$ cat config.mk
export PLATFORM = ihp-sg13g2
export DESIGN_NAME = s_pea_stream_sink
export DESIGN_NICKNAME = d
export VERILOG_FILES = /design/src/rtl/s_pea_stream_sink.sv
export SDC_FILE = /design/constraint.sdc
export NUM_CORES = 1
export LEC_CHECK = 0
export BUFFER_PORTS_ARGS = -buffer_cell sg13g2_buf_2
export CAP_MARGIN = 20
export CORE_MARGIN = 30
export CORE_UTILIZATION = 45
export CTS_BUF_LIST = sg13g2_buf_4 sg13g2_buf_8
export DETAILED_ROUTE_END_ITERATION = 10
export PLACE_DENSITY = 0.74
export SYNTH_ARGS = -nofsm -noshare
export SYNTH_HDL_FRONTEND = slang
export SYNTH_SLANG_ARGS = --single-unit
$ cat constraint.sdc
create_clock -name clk_i -period 2.4 [get_ports clk_i]
set_input_delay 0.24 -clock clk_i [delete_from_list [all_inputs] [get_ports clk_i]]
set_output_delay 0.24 -clock clk_i [all_outputs]
set_load 0.01 [all_outputs]
$ cat src/rtl/s_pea_stream_sink.sv
// PEA stream sink: accepts PE results into a FWFT FIFO, generates pea_ready backpressure and
// counts job elements. Optional stall statistics under S_PEA_SINK_STATS_EN.
module s_pea_stream_sink #(
  parameter int unsigned N_BITS = 32,
  parameter int unsigned DEPTH  = 8,
  parameter int unsigned CNT_W  = 16
) (
  input  logic              clk_i,
  input  logic              rst_n_i,
  input  logic              start_i,
  input  logic [CNT_W-1:0]  n_elem_i,
  input  logic [N_BITS-1:0] pe_res_i,
  input  logic              pe_valid_i,
  output logic              pea_ready_o,
  output logic [N_BITS-1:0] out_data_o,
  output logic              out_valid_o,
  input  logic              out_ready_i,
  output logic              busy_o,
  output logic              done_o,
  output logic [31:0]       stall_cnt_o
);

  localparam int unsigned PTR_W  = $clog2(DEPTH);
  localparam int unsigned FILL_W = PTR_W + 1;

  typedef enum logic [1:0] {StIdle, StRun, StDrain, StDone} state_e;

  state_e              r_state;
  logic                r_busy;
  logic                r_done;
  logic [CNT_W-1:0]    r_remaining;
  logic [PTR_W-1:0]    r_wr_ptr;
  logic [PTR_W-1:0]    r_rd_ptr;
  logic [FILL_W-1:0]   r_count;
  logic [N_BITS-1:0]   r_mem [DEPTH];

  logic                w_push;
  logic                w_pop;
  logic [FILL_W-1:0]   w_count_d;

  assign pea_ready_o = (r_state == StRun) && (r_count < FILL_W'(DEPTH));
  assign out_valid_o = (r_count != '0);
  assign out_data_o  = out_valid_o ? r_mem[r_rd_ptr] : '0;
  assign busy_o      = r_busy;
  assign done_o      = r_done;

  assign w_push = pe_valid_i && pea_ready_o;
  assign w_pop  = out_valid_o && out_ready_i;

  always_comb begin
    w_count_d = r_count;
    unique case ({w_push, w_pop})
      2'b10:   w_count_d = r_count + FILL_W'(1);
      2'b01:   w_count_d = r_count - FILL_W'(1);
      default: w_count_d = r_count;
    endcase
  end

  // Storage is not reset: out_data_o is masked while the FIFO is empty.
  always_ff @(posedge clk_i) begin
    if (w_push) begin
      r_mem[r_wr_ptr] <= pe_res_i;
    end
  end

  always_ff @(posedge clk_i or negedge rst_n_i) begin
    if (!rst_n_i) begin
      r_wr_ptr <= '0;
      r_rd_ptr <= '0;
      r_count  <= '0;
    end else begin
      if (w_push) begin
        r_wr_ptr <= r_wr_ptr + PTR_W'(1);
      end
      if (w_pop) begin
        r_rd_ptr <= r_rd_ptr + PTR_W'(1);
      end
      r_count <= w_count_d;
    end
  end

  always_ff @(posedge clk_i or negedge rst_n_i) begin
    if (!rst_n_i) begin
      r_state     <= StIdle;
      r_busy      <= 1'b0;
      r_done      <= 1'b0;
      r_remaining <= '0;
    end else begin
      case (r_state)
        StIdle: begin
          if (start_i) begin
            r_busy <= 1'b1;
            if (n_elem_i != '0) begin
              r_remaining <= n_elem_i;
              r_state     <= StRun;
            end else begin
              r_state <= StDone;
              r_done  <= 1'b1;
            end
          end
        end
        StRun: begin
          if (w_push) begin
            r_remaining <= r_remaining - CNT_W'(1);
            if (r_remaining == CNT_W'(1)) begin
              r_state <= StDrain;
            end
          end
        end
        StDrain: begin
          // Look at the post-pop fill so a same-cycle pop of the last word completes the job.
          if (w_count_d == '0) begin
            r_state <= StDone;
            r_done  <= 1'b1;
          end
        end
        StDone: begin
          r_state <= StIdle;
          r_busy  <= 1'b0;
          r_done  <= 1'b0;
        end
        default: begin
          r_state <= StIdle;
          r_busy  <= 1'b0;
          r_done  <= 1'b0;
        end
      endcase
    end
  end

`ifdef S_PEA_SINK_STATS_EN
  logic [31:0] r_stall_cnt;

  always_ff @(posedge clk_i or negedge rst_n_i) begin
    if (!rst_n_i) begin
      r_stall_cnt <= '0;
    end else if ((r_state == StIdle) && start_i && (n_elem_i != '0)) begin
      r_stall_cnt <= '0;
    end else if ((r_state == StRun) && pe_valid_i && !pea_ready_o && (r_stall_cnt != '1)) begin
      r_stall_cnt <= r_stall_cnt + 32'd1;
    end
  end

  assign stall_cnt_o = r_stall_cnt;
`else
  assign stall_cnt_o = '0;
`endif

endmodule

==> results.txt, run 1 <==
----------------------------------------------------
[Status]
  Run status ... finished clean

[Floorplan]
  Total number of tap cells ... 0
  Total core area ... 0.0553 sq mm
  Initial standard-cell utilization of the core ... a little under half
  Overall die height ... between 200 and 300 um
  Die Width ... around 300 um
  Std-Cell Rows ... 62
  Ports ... 121
  Die area ... a little under 0.09 sq mm

[GRT]
  Wire length of the first global-routing pass ... between 60000 and 70000 um
  Most crowded layer after global routing ... Metal2
  Metal4 GRT Util ... 0%
  Pin count of the biggest net entering global routing ... 9
  GRT Overall Usage ... 6.44%
  Metal2 global-route usage ... between 10% and 20%
  Via count of the first global-routing pass ... around 9200
  Antenna violations before repair ... 0
  Global route overflow ... 0
  Metal3 Use GR ... a little over a tenth

[Logic synthesis]
  Dominant combinational cell family by area after synthesis ... multiplexers
  Post-synthesis cell type with the largest combined area ... sg13g2_dfrbpq_1
  Post-synthesis xor/xnor area fraction ... 0.519%
  Fraction of the mapped netlist area in compound gates ... roughly 3.4%
  Simple-gate share of the synthesized area ... approximately 6.3%
  Yosys warning count ... 1
  Netlist area before placement ... ~0.025 sq mm
  Register bit count reported by yosys ... between 200 and 300
  Count of cell types in the netlist ... 37
  Post-Syn Instances ... ~1000
  Multiplexer fraction of the synthesized cell area ... ~28%
  Top cells by area, synth ... sg13g2_dfrbpq_1 56%, sg13g2_mux2_1 19%, sg13g2_mux4_1 9.7%
  Area share of the largest cell type after synthesis ... a little under three fifths
  Top_reg_cell synth ... sg13g2_dfrbpq_1
  Seq/Total Area, Yosys ... a little under three fifths
  Syn avg cell area ... roughly 24 sq um

[Routing]
  Amount of wire on Metal4 after detailed routing ... 552 um
  Routed length on Metal3 ... between 15000 and 20000 um
  Via density ... between 5 and 6
  Detail Route Antenna Nets ... 0
  Iter 0 DRT Violations ... around 330
  Length of routed wiring on Metal2 ... between 20000 and 25000 um
  Avg WL per Cell ... 31.5 um
  Detailed-route wire length ... roughly 44000 um
  Via Count ... 8388
  Number of design rule violations left after detail routing ... 0
  Pre-Repair DR Iteration Count ... 4

[Final layout]
  Nets ... ~1500
  Layout cell share with drive strength beyond 1 ... 11.5%
  Post-route insts no fill ... 1401
  Most common cell after layout, fill and taps aside ... sg13g2_dfrbpq_1
  Count of inserted antenna diode cells ... 0
  Commonest cells after routing, fill and taps aside ... 286 x sg13g2_dfrbpq_1, 257 x sg13g2_mux2_1, 256 x sg13g2_tiehi
  Layout filler cell count ... 2943
  Layout area overhead ... 13.2%

[STA]
  Sum Neg Setup Slack ... 0 ns
  Slack of the critical path ... just under 0.5 ns
  Hold Violations, Final ... 0
  Count of endpoints failing setup in the final report ... 0
  Setup skew after layout ... ~0.0071 ns
  Maximum clock frequency ... ~520 MHz
  RSZ-0062 raised after global routing ... no
  Worst relative slew slack ... a little under 70%
  Part of the cycle the worst path needs ... between 70% and 80%
  Fin Hold WS ... approximately 0.17 ns
  Worst Max-Slew Pin Slew ... 0.773 ns
  Slew Limit Fails ... 0
  Number of max-fanout violations in the final report ... 0
  Minimum clock period ... 1.91 ns

[Power and ir drop]
  Part of the power in combinational logic ... between 30 and 40%
  Power density of the placed cells ... 663 mW/mm^2
  Internal Dissipation ... approximately 14 mW
  Switching power as a share of total power ... a little under a quarter
  Proportion of power drawn by the clock network ... roughly 14%
  Worst vdd ir ... 12.0 mV
  Sequential group share of total power ... 55.6%
  Leakage power ... between 1500 and 2000 nW
  Net switching power figure ... 4.39 mW

[Worst setup path]
  CP Launch Point ... r_state[0]
  Type of destination of the critical path ... register
  Buffering stage count on the worst path with inverters included ... 1
  Cell chain of the critical path ... nor2b_2, nand3_1, nor4_2, buf_1, mux2_1
  Data required time at the worst endpoint ... approximately 2.6 ns
  Reg-to-Reg End ... r_mem[0][26]
  Critical Path Fanout Max ... 8
  Max stage delay cell, worst path ... sg13g2_nor4_2
  CP arrival ... roughly 2.1 ns
  Worst setup slack for register-to-register paths ... about 0.49 ns
  Critical path's top delay family ... simple AND/OR/NAND/NOR gates
  Capturing instance or port of the critical path ... r_mem[0][26]
  CP Class ... reg2reg
  Total number of cells along the worst setup path ... 5
  Logic depth of the worst register-to-register path ... 5
  Crit path launch type ... register
  Critical path's largest stage delay ... around 0.55 ns
  Launching point of the worst reg2reg path ... r_state[0]

[Worst hold path]
  Source of the worst hold timing path ... n_elem_i[6]
  Worst min path class ... in2reg

[Place]
  Final estimated routing congestion in global placement ... approximately 0.51
  Cell count after placement ... between 1000 and 1500
  Worst slack at placement ... 0.469 ns
  Input/output buffers ... a little under 90
  Post-DP HPWL ... 33400 um

[Clocking]
  Number of resized instances in the post-cts repair step ... 0
  Cts hold-fix bufs ... 0
  Post-CTS setup buffers ... 0
  Clock tree from TritonCTS ... built
  # H-tree levels ... 3
  Post-CTS clock slew at the launch and capture registers of the worst setup and hold paths ... approximately 0.03 ns
  Maximum buffer depth of the clock tree ... 3
  Total number of clock tree sinks ... between 200 and 300
  Clock buffer count from CTS ... 45
  Clock latency on the worst-skew pair ... 0.28 ns
  Buffer type at the clock tree root ... sg13g2_buf_8

[Job]
  Number of maximum-capacitance violations ... 0

----------------------------------------------------
-- state kept, by name, summed over array words and instances (netlist names) --
| signal | count |
|---|---|
| r_remaining | 16 |
| r_count | 4 |
| busy_o | 1 |
| done_o | 1 |
| r_mem | 256 |
| r_wr_ptr | 3 |
| r_state | 2 |
| r_rd_ptr | 3 |
-- power by group through the flow --
stage,Clock [mW],Sequential [mW],Combinational (mW)
floorplan,0,10.1,4.59
CTS,2.74,10.5,5.77
global route,2.90,10.7,6.18
detailed placement,0,10.6,5.73
global placement,0,10.5,5.64
finish,2.70,10.5,5.68
-- tightest hold or removal path: cells and delay by family --
kind,cells,cell delay [ns]
AOI/OAI and AO/OA,2,0.13
buffers and inverters,1,0.06
-- metrics by stage --
step / util [%] / area, sq um / total power [mW]
floorplan: - / 27200 / 14.7
global placement: 49.4 / 27300 / 16.2
detailed placement: 49.4 / 27300 / 16.3
CTS: 51.5 / 28500 / 19.0
global route: 51.5 / 28500 / 19.8
finish: 51.5 / 28500 / 18.9
-- synth_stat cells (3+ instances only) --
| library cell | n |
|---|---|
| sg13g2_buf_8 | 14 |
| sg13g2_or4_1 | 4 |
| sg13g2_buf_4 | 8 |
| sg13g2_buf_1 | 112 |
| sg13g2_nand2_1 | 38 |
| sg13g2_a21o_1 | 3 |
| sg13g2_nor4_2 | 3 |
| sg13g2_a22oi_1 | 7 |
| sg13g2_a221oi_1 | 3 |
| sg13g2_inv_1 | 12 |
| sg13g2_o21ai_1 | 31 |
| sg13g2_mux2_1 | 257 |
| sg13g2_nor3_1 | 8 |
| sg13g2_nor2b_1 | 4 |
| sg13g2_a21oi_1 | 43 |
| sg13g2_nand4_1 | 7 |
| sg13g2_nand3_1 | 17 |
| sg13g2_buf_2 | 16 |
| sg13g2_mux4_1 | 64 |
| sg13g2_nor2_1 | 14 |
| sg13g2_or2_1 | 5 |
| sg13g2_nand3b_1 | 6 |
| sg13g2_and2_1 | 5 |
| sg13g2_nand2b_1 | 40 |
| sg13g2_dfrbpq_1 | 286 |
| sg13g2_xnor2_1 | 9 |
| sg13g2_nor4_1 | 9 |
-- kinds of logic after synthesis --
group,Yosys count
buf+inv,162
mux,321
simple gates,170
other cells,2
xor+xnor,9
compound gates,88
flops,286
-- metal layers --
layer,vias up,part of all wire (%)
Metal3,111,45
Metal4,0,1.2
Metal1,4410,-
Metal5,-,0
Metal2,3867,54
-- worst min-delay path by stage --
stage	to	slack, ns	cells past startpoint
after detailed placement	r_remaining[13]	0.28	2
after CTS	r_remaining[6]	0.14	3
after global routing	r_remaining[1]	0.15	1
after global placement	r_remaining[9]	0.28	2
final	r_remaining[6]	0.17	3
after floorplan	r_remaining[13]	0.27	2
-- cell type report --
cell class                 instances  area, sq um  area share [%]
clock buffer                      49         1160            4.06
clock inverter                     1         7.26          0.0255
inverter                          12         65.3           0.229
multi-input combinational        588         9670            33.9
sequential                       286        14000            49.2
tie                              288         2090            7.34
timing repair buffer             177         1490            5.22
(Power assumes the default switching activity.)
==> inputs of run 2 (changes only) <==
Settings changed: ABC_AREA set to 1, PLACE_DENSITY 0.74 to 0.76.
Clock period 2.4 ns to 1.6 ns, I/O delays scaled along.
==> run 2 against run 1 <==
  * First-iteration DRC count up 74%
  * Non-clock buffer count up 98
  * Critical endpoint is now out_data_o[14]
  * Highest routed layer is now Metal5
  * Flip-flop and latch count unchanged
  * Register-to-register slack worse by 0.36 ns
  * Global-route usage grew 0.98 points
  * Critical path depth rose by 3
  * Die area fell by 0.81%
  * Sequential power up 39%
  * Clock power is 51% higher
  * Combinational power grew 43%
  * Setup slack lost 0.39 ns
==> results.txt, run 2 <==
----------------------------------------------------
[STA]
  Worst relative slew slack ... 88.2% (was 69.2%)
  Part of the cycle the worst path needs ... a little over nine tenths
  Number of max-fanout violations in the final report ... 0 (unchanged)
  Sum Neg Setup Slack ... 0 ns (unchanged)
  Worst Max-Slew Pin Slew ... 0.296 ns (was 0.773 ns)
  RSZ-0062 raised after global routing ... yes (was no)
  Hold Violations, Final ... 0 (unchanged)
  Minimum clock period ... 1.51 ns
  Setup skew after layout ... 0.00708 ns (about the same)
  Slew Limit Fails ... 0 (unchanged)
  Maximum clock frequency ... 664 MHz
  Count of endpoints failing setup in the final report ... 0 (unchanged)

[Final layout]
  Nets ... 2089 (was 1451)
  Number of flip-flops in the largest register ... 256 (unchanged)
  Register area ... 0.0140 sq mm (about the same)
  Layout filler cell count ... 3060 (was 2943)
  Largest registers ... r_mem (256), r_remaining (16), r_count (4) (unchanged)
  Util after Layout ... 53.9% (was 51.5%)
  Top reg by flops ... r_mem (unchanged)
  Non-Filler Cell Area, Final ... 0.0296 sq mm (was 0.0285 sq mm)
  Count of inserted antenna diode cells ... 0 (unchanged)
  Most common cell after layout, fill and taps aside ... sg13g2_nand2_1 (was sg13g2_dfrbpq_1)
  Layout area overhead ... 19.0% (was 13.2%)
  Commonest cells after routing, fill and taps aside ... 308 x sg13g2_nand2_1, 283 x sg13g2_o21ai_1, 282 x sg13g2_dfrbpq_1 (was 286 x sg13g2_dfrbpq_1, 257 x sg13g2_mux2_1, 256 x sg13g2_tiehi)
  Multi-input combinational cell area ... 0.00938 sq mm (was 0.00967 sq mm)
  Layout cell share with drive strength beyond 1 ... 11.8% (was 11.5%)

[Logic synthesis]
  Ranking of synthesized cells by instance count ... 309 x sg13g2_nand2_1, 286 x sg13g2_dfrbpq_1, 283 x sg13g2_o21ai_1, 147 x sg13g2_nand3_1, 140 x sg13g2_buf_1 (was 286 x sg13g2_dfrbpq_1, 257 x sg13g2_mux2_1, 112 x sg13g2_buf_1, 64 x sg13g2_mux4_1, 43 x sg13g2_a21oi_1)
  Seq/Total Area, Yosys ... 56.2% (was 55.7%)
  Post-Syn Instances ... 1572 (was 1038)
  Post-synthesis cell type with the largest combined area ... sg13g2_dfrbpq_1 (unchanged)
  Area share of the largest cell type after synthesis ... 56.2% (was 55.7%)
  Netlist area before placement ... 0.0249 sq mm (was 0.0252 sq mm)
  Yosys warning count ... 1 (unchanged)
  Most used standard cell by instance count after synthesis ... sg13g2_nand2_1 (was sg13g2_dfrbpq_1)
  Top cells by area, synth ... sg13g2_dfrbpq_1 56%, sg13g2_o21ai_1 10%, sg13g2_nand2_1 9.0% (was sg13g2_dfrbpq_1 56%, sg13g2_mux2_1 19%, sg13g2_mux4_1 9.7%)
  Top_reg_cell synth ... sg13g2_dfrbpq_1 (unchanged)
  Syn avg cell area ... 15.8 sq um (was 24.2 sq um)
  Register bit count reported by yosys ... 286 (unchanged)
  Count of cell types in the netlist ... 31 (was 37)

[Floorplan]
  Total number of tap cells ... 0 (unchanged)
  Ports ... 121 (unchanged)
  Total core area ... 0.0550 sq mm (was 0.0553 sq mm)
  Initial standard-cell utilization of the core ... 45.3% (was 45.5%)
  Std-Cell Rows ... 62 (unchanged)
  Die area ... 0.0872 sq mm (was 0.0879 sq mm)
  Overall die height ... 295 um (was 296 um)
  Die Width ... 295 um (was 296 um)

[Clocking]
  Post-CTS clock slew at the launch and capture registers of the worst setup and hold paths ... 0.03 ns (about the same)
  Clock tree from TritonCTS ... built (unchanged)
  Clock latency on the worst-skew pair ... 0.29 ns (was 0.28 ns)
  Total number of clock tree sinks ... 286 (unchanged)
  Buffer type at the clock tree root ... sg13g2_buf_8 (unchanged)
  Clock buffer count from CTS ... 45 (unchanged)
  # H-tree levels ... 3 (unchanged)
  Maximum buffer depth of the clock tree ... 3 (unchanged)
  Cts hold-fix bufs ... 0 (unchanged)

[Routing]
  Iter 0 DRT Violations ... 581 (was 333)
  Avg WL per Cell ... 25.0 um (was 31.5 um)
  Pre-Repair DR Iteration Count ... 4 (unchanged)
  Via density ... 5.71 (was 5.99)
  Number of design rule violations left after detail routing ... 0 (unchanged)
  Detailed-route wire length ... 51100 um (was 44200 um)
  Length of routed wiring on Metal2 ... 27600 um (was 23600 um)
  Amount of wire on Metal4 after detailed routing ... 1620 um (was 552 um)
  Routed length on Metal3 ... 21800 um (was 20000 um)
  Via Count ... 11655 (was 8388)
  Detail Route Antenna Nets ... 0 (unchanged)

[Job]
  Number of maximum-capacitance violations ... 0 (unchanged)

[GRT]
  Wire length of the first global-routing pass ... 78500 um (was 67200 um)
  Pin count of the biggest net entering global routing ... 9 (unchanged)
  Via count of the first global-routing pass ... 11581 (was 9177)
  Antenna violations before repair ... 0 (unchanged)
  Global route overflow ... 0 (unchanged)
  GRT Overall Usage ... 7.42% (was 6.44%)

[Power and ir drop]
  Overall power of the completed layout ... 26.8 mW (was 18.9 mW)
  Leakage power ... 1740 nW (was 1860 nW)
  Power density of the placed cells ... 904 mW/mm^2 (was 663 mW/mm^2)
  Worst vdd ir ... 23.8 mV (was 12.0 mV)

[Worst setup path]
  Cell chain of the critical path ... buf_1, nor2_2, buf_8, buf_4, a21oi_1, nand3_1, and3_2, buf_2 (was nor2b_2, nand3_1, nor4_2, buf_1, mux2_1)
  Critical path's top delay family ... buffers and inverters (was simple AND/OR/NAND/NOR gates)
  Type of destination of the critical path ... output port (was register)
  Crit path launch type ... register (unchanged)
  Worst setup slack for register-to-register paths ... 0.13 ns (was 0.49 ns)
  Critical path's largest stage delay ... 0.24 ns (was 0.55 ns)
  CP arrival ... 1.35 ns (was 2.08 ns)
  CP Class ... reg2out (was reg2reg)
  Data required time at the worst endpoint ... 1.44 ns (was 2.57 ns)
  Max stage delay cell, worst path ... sg13g2_dfrbpq_2 (was sg13g2_nor4_2)
  Critical Path Fanout Max ... 8 (unchanged)
  Buffering stage count on the worst path with inverters included ... 4 (was 1)

[Place]
  Input/output buffers ... 88 (unchanged)
  Post-DP Area ... 0.0282 sq mm (was 0.0273 sq mm)
  Post-DP HPWL ... 38900 um (was 33400 um)
  Final estimated routing congestion in global placement ... 0.508 (about the same)

[Status]
  Run status ... finished clean (unchanged)

[Worst hold path]
  Worst min path class ... in2reg (unchanged)

----------------------------------------------------
run 2: cell count changes in the layout (fill, tap and decap cells not counted), sizes merged, moves of 28 or more:
cell,delta
a22oi,+37
and3,+28
buf,+98
inv,+65
mux2,-255
mux4,-64
nand2,+278
nand2b,+95
nand3,+130
o21ai,+252
run 2: area by class of cell:
cell class	instances	area share [%]
multi-input combinational	1064	31.6
clock buffer	49	3.90
inverter	76	1.52
clock inverter	2	0.0367
sequential	286	47.3
tie	288	7.05
timing repair buffer	275	8.55
run 2: final timing paths:
path                              start              end  cells past startpoint
max in group asynchronous       rst_n_i   r_remaining[1]                      3
min reg2reg                r_mem[5][31]     r_mem[5][31]                      2
max reg2reg                  r_state[0]     r_mem[7][11]                     10
max                         r_rd_ptr[0]   out_data_o[14]                      8
min in group asynchronous       rst_n_i  r_remaining[13]                      1
min                         n_elem_i[0]   r_remaining[0]                      3
run 2: worst min-delay path, cell delays in order:
cell and delay, ns:
sg13g2_buf_2 0.07, sg13g2_a21oi_1 0.07, sg13g2_o21ai_1 0.05
run 2: kinds of logic after synthesis:
family	after synthesis	synth area share [%]
simple gates	681	23.0
compound gates	373	14.0
flops	286	56.2
buf+inv	220	6.10
xor+xnor	8	0.466
mux	2	0.146
other cells	2	0.0583
run 2: power breakdown:
part           internal [mW]  total, mW  switching [mW]
Combinational           3.56       8.10            4.54
Clock                   2.26       4.07            1.81
Sequential              13.6       14.6            1.04
run 2: layer usage:
layer   track usage, %  part of all wire [%]  vias up
Metal5               0                 0.043        -
Metal4          0.0338                   3.2        2
Metal3            11.5                    43      272
Metal2            18.9                    54     5295
Metal1               -                     -     6086
run 2: what timing repair did:
action                                  in CTS  in global routing
pin swaps                                    0                  3
endpoints found under the setup margin      31                132
gates resized for setup                     28                 52
setup buffers                                1                  7
run 2: metrics by stage:
stage,instances,setup slack (ns),hold slack [ns]
finish,2040,0.0940,0.0992
global route,2040,-0.0582,0.0660
CTS,2033,-0.00372,0.0692
detailed placement,1981,0.0251,0.279
global placement,1981,0.0837,0.274
floorplan,1858,0.249,0.257
==> inputs of run 3 (changes only) <==
Settings changed: ABC_AREA 1 to not set.
==> run 3 against run 2 <==
  * First-iteration DRC count decreased by 39%
  * Die area increased by 0.81%
  * Cell count decreased by 30%
  * Setup slack improved by 0.026 ns
  * Fmax increased by 1.7%
  * Sequential power increased by 8%
  * Global-route usage decreased by 0.94 points
  * Core utilization decreased by 1.6 points
  * Clock power decreased by 1%
  * Routed wire length decreased by 13%
  * Hold slack got worse by 0.0012 ns
  * Critical path depth decreased by 2
  * Largest power group unchanged
==> results.txt, run 3 (synthesized netlist as in run 1, its figures left out) <==
----------------------------------------------------
[Status]
  Run status ... finished clean (unchanged)

[Power and ir drop]
  Worst vdd ir ... 10.8 mV (was 23.8 mV)
  Sequential group share of total power ... 55.0% (was 54.6%)
  Switching power as a share of total power ... 23.1% (was 27.6%)
  Net switching power figure ... 6.61 mW (was 7.39 mW)
  Leakage power ... 1840 nW (was 1740 nW)
  Proportion of power drawn by the clock network ... 14.1% (was 15.2%)
  Power density of the placed cells ... 990 mW/mm^2 (was 904 mW/mm^2)
  Internal Dissipation ... 22.0 mW (was 19.4 mW)
  Part of the power in combinational logic ... 30.9% (was 30.2%)

[Routing]
  Routed length on Metal3 ... 19200 um (was 21800 um)
  Avg WL per Cell ... 31.3 um (was 25.0 um)
  Pre-Repair DR Iteration Count ... 4 (unchanged)
  Iter 0 DRT Violations ... 354 (was 581)
  Amount of wire on Metal4 after detailed routing ... 410 um (was 1620 um)
  Number of design rule violations left after detail routing ... 0 (unchanged)
  Via Count ... 8216 (was 11655)
  Length of routed wiring on Metal2 ... 24700 um (was 27600 um)
  Detailed-route wire length ... 44400 um (was 51100 um)
  Detail Route Antenna Nets ... 0 (unchanged)
  Via density ... 5.79 (was 5.71)

[Clocking]
  Cts hold-fix bufs ... 0 (unchanged)
  Buffer type at the clock tree root ... sg13g2_buf_8 (unchanged)
  Clock tree from TritonCTS ... built (unchanged)
  Clock buffer count from CTS ... 45 (unchanged)
  Post-CTS clock slew at the launch and capture registers of the worst setup and hold paths ... 0.03 ns (about the same)
  Total number of clock tree sinks ... 286 (unchanged)
  # H-tree levels ... 3 (unchanged)
  Clock latency on the worst-skew pair ... 0.29 ns (about the same)
  Maximum buffer depth of the clock tree ... 3 (unchanged)

[Floorplan]
  Ports ... 121 (unchanged)
  Initial standard-cell utilization of the core ... 45.5% (was 45.3%)
  Die Width ... 296 um (was 295 um)
  Die area ... 0.0879 sq mm (was 0.0872 sq mm)
  Total number of tap cells ... 0 (unchanged)
  Total core area ... 0.0553 sq mm (was 0.0550 sq mm)
  Overall die height ... 296 um (was 295 um)
  Std-Cell Rows ... 62 (unchanged)

[STA]
  Worst relative slew slack ... 87.6% (was 88.2%)
  Sum Neg Setup Slack ... 0 ns (unchanged)
  RSZ-0062 raised after global routing ... no (was yes)
  Part of the cycle the worst path needs ... 92.5% (was 94.1%)
  Minimum clock period ... 1.48 ns (was 1.51 ns)
  Maximum clock frequency ... 676 MHz (was 664 MHz)
  Count of endpoints failing setup in the final report ... 0 (unchanged)
  Number of max-fanout violations in the final report ... 0 (unchanged)
  Worst Max-Slew Pin Slew ... 0.310 ns (was 0.296 ns)
  Slack of the critical path ... 0.120 ns (was 0.0940 ns)
  Hold Violations, Final ... 0 (unchanged)
  Slew Limit Fails ... 0 (unchanged)
  Setup skew after layout ... 0.0111 ns (was 0.00708 ns)
  Fin Hold WS ... 0.0980 ns (was 0.0992 ns)

[Final layout]
  Commonest cells after routing, fill and taps aside ... 283 x sg13g2_dfrbpq_1, 257 x sg13g2_mux2_1, 256 x sg13g2_tiehi (was 308 x sg13g2_nand2_1, 283 x sg13g2_o21ai_1, 282 x sg13g2_dfrbpq_1)
  Top reg by flops ... r_mem (unchanged)
  Layout cell share with drive strength beyond 1 ... 14.1% (was 11.8%)
  Nets ... 1470 (was 2089)
  Largest registers ... r_mem (256), r_remaining (16), r_count (4) (unchanged)
  Count of inserted antenna diode cells ... 0 (unchanged)
  Layout filler cell count ... 2922 (was 3060)
  Non-Filler Cell Area, Final ... 0.0289 sq mm (was 0.0296 sq mm)
  Number of flip-flops in the largest register ... 256 (unchanged)
  Most common cell after layout, fill and taps aside ... sg13g2_dfrbpq_1 (was sg13g2_nand2_1)
  Util after Layout ... 52.2% (was 53.9%)
  Layout area overhead ... 14.9% (was 19.0%)

[Place]
  Worst slack at placement ... 0.129 ns (was 0.0251 ns)
  Post-DP Area ... 0.0277 sq mm (was 0.0282 sq mm)
  Input/output buffers ... 88 (unchanged)
  Final estimated routing congestion in global placement ... 0.513 (was 0.508)
  Post-DP HPWL ... 34100 um (was 38900 um)

[Worst setup path]
  CP arrival ... 1.64 ns (was 1.35 ns)
  Crit path launch type ... register (unchanged)
  Data required time at the worst endpoint ... 1.76 ns (was 1.44 ns)
  Type of destination of the critical path ... register (was output port)
  CP Class ... reg2reg (was reg2out)
  Critical Path Fanout Max ... 8 (unchanged)

[Worst hold path]
  Worst min path class ... in2reg (unchanged)

[Job]
  Number of maximum-capacitance violations ... 0 (unchanged)

[GRT]
  Via count of the first global-routing pass ... 9092 (was 11581)
  Global route overflow ... 0 (unchanged)
  Wire length of the first global-routing pass ... 67300 um (was 78500 um)
  Pin count of the biggest net entering global routing ... 9 (unchanged)
  GRT Overall Usage ... 6.48% (was 7.42%)
  Antenna violations before repair ... 0 (unchanged)

----------------------------------------------------
## run 3: timing repair
item                                   in CTS  in global routing
pin swaps                                   0                  1
setup buffers                               0                  1
endpoints found under the hold margin       0                  0
gates resized for setup                     2                  7
setup endpoints to repair                  12                 22
## run 3: routing by layer
| metal | share of wire [%] | track usage (%) | vias to the layer above |
|---|---|---|---|
| Metal1 | - | - | 4449 |
| Metal2 | 56 | 16.2 | 3689 |
| Metal3 | 43 | 10.3 | 76 |
| Metal4 | 0.92 | 0 | 2 |
| Metal5 | 0.054 | 0 | - |
## run 3: area by class of cell
class                      count  area, sq um  area share, %
sequential                   286        14000           48.5
tie                          288         2090           7.23
clock buffer                  49         1160           4.00
inverter                      12         65.3          0.226
multi-input combinational    588         9680           33.5
timing repair buffer         196         1900           6.56
clock inverter                 1         7.26         0.0251
## run 3: final timing paths
check / to / from / cells past startpoint / slack, ns
setup / recovery: r_mem[3][1] / r_state[1] / 6 / 0.12
hold reg to reg: r_remaining[13] / r_remaining[13] / 2 / 0.30
min in group asynchronous: r_remaining[1] / rst_n_i / 1 / 0.11
max in group asynchronous: r_rd_ptr[0] / rst_n_i / 2 / 1.16
hold / removal: r_remaining[6] / n_elem_i[6] / 3 / 0.1
setup reg to reg: r_mem[3][1] / r_state[1] / 6 / 0.12
## run 3: worst max-delay path, cell delays in order, from the launching register on
cell and delay (ns):
sg13g2_dfrbpq_1 0.24, sg13g2_nor2b_2 0.08, sg13g2_and3_2 0.19, sg13g2_nand3_1 0.16, sg13g2_nor2_2 0.17, sg13g2_buf_1 0.29
sg13g2_mux2_1 0.23
## run 3: power by group through the flow
stage | Sequential [mW] | Clock, mW | Combinational, mW
2_1_floorplan | 15.2 | 0 | 6.88
3_3_place_gp | 15.8 | 0 | 8.75
3_5_place_dp | 15.9 | 0 | 8.90
4_1_cts | 15.8 | 4.08 | 8.96
5_1_grt | 16.0 | 4.33 | 9.60
6_report | 15.8 | 4.02 | 8.86
## run 3: stage by stage
stage	power [mW]	cells
floorplan	22.1	1324
global placement	24.5	1369
detailed placement	24.8	1369
CTS	28.8	1419
global route	30.0	1420
finish	28.6	1420
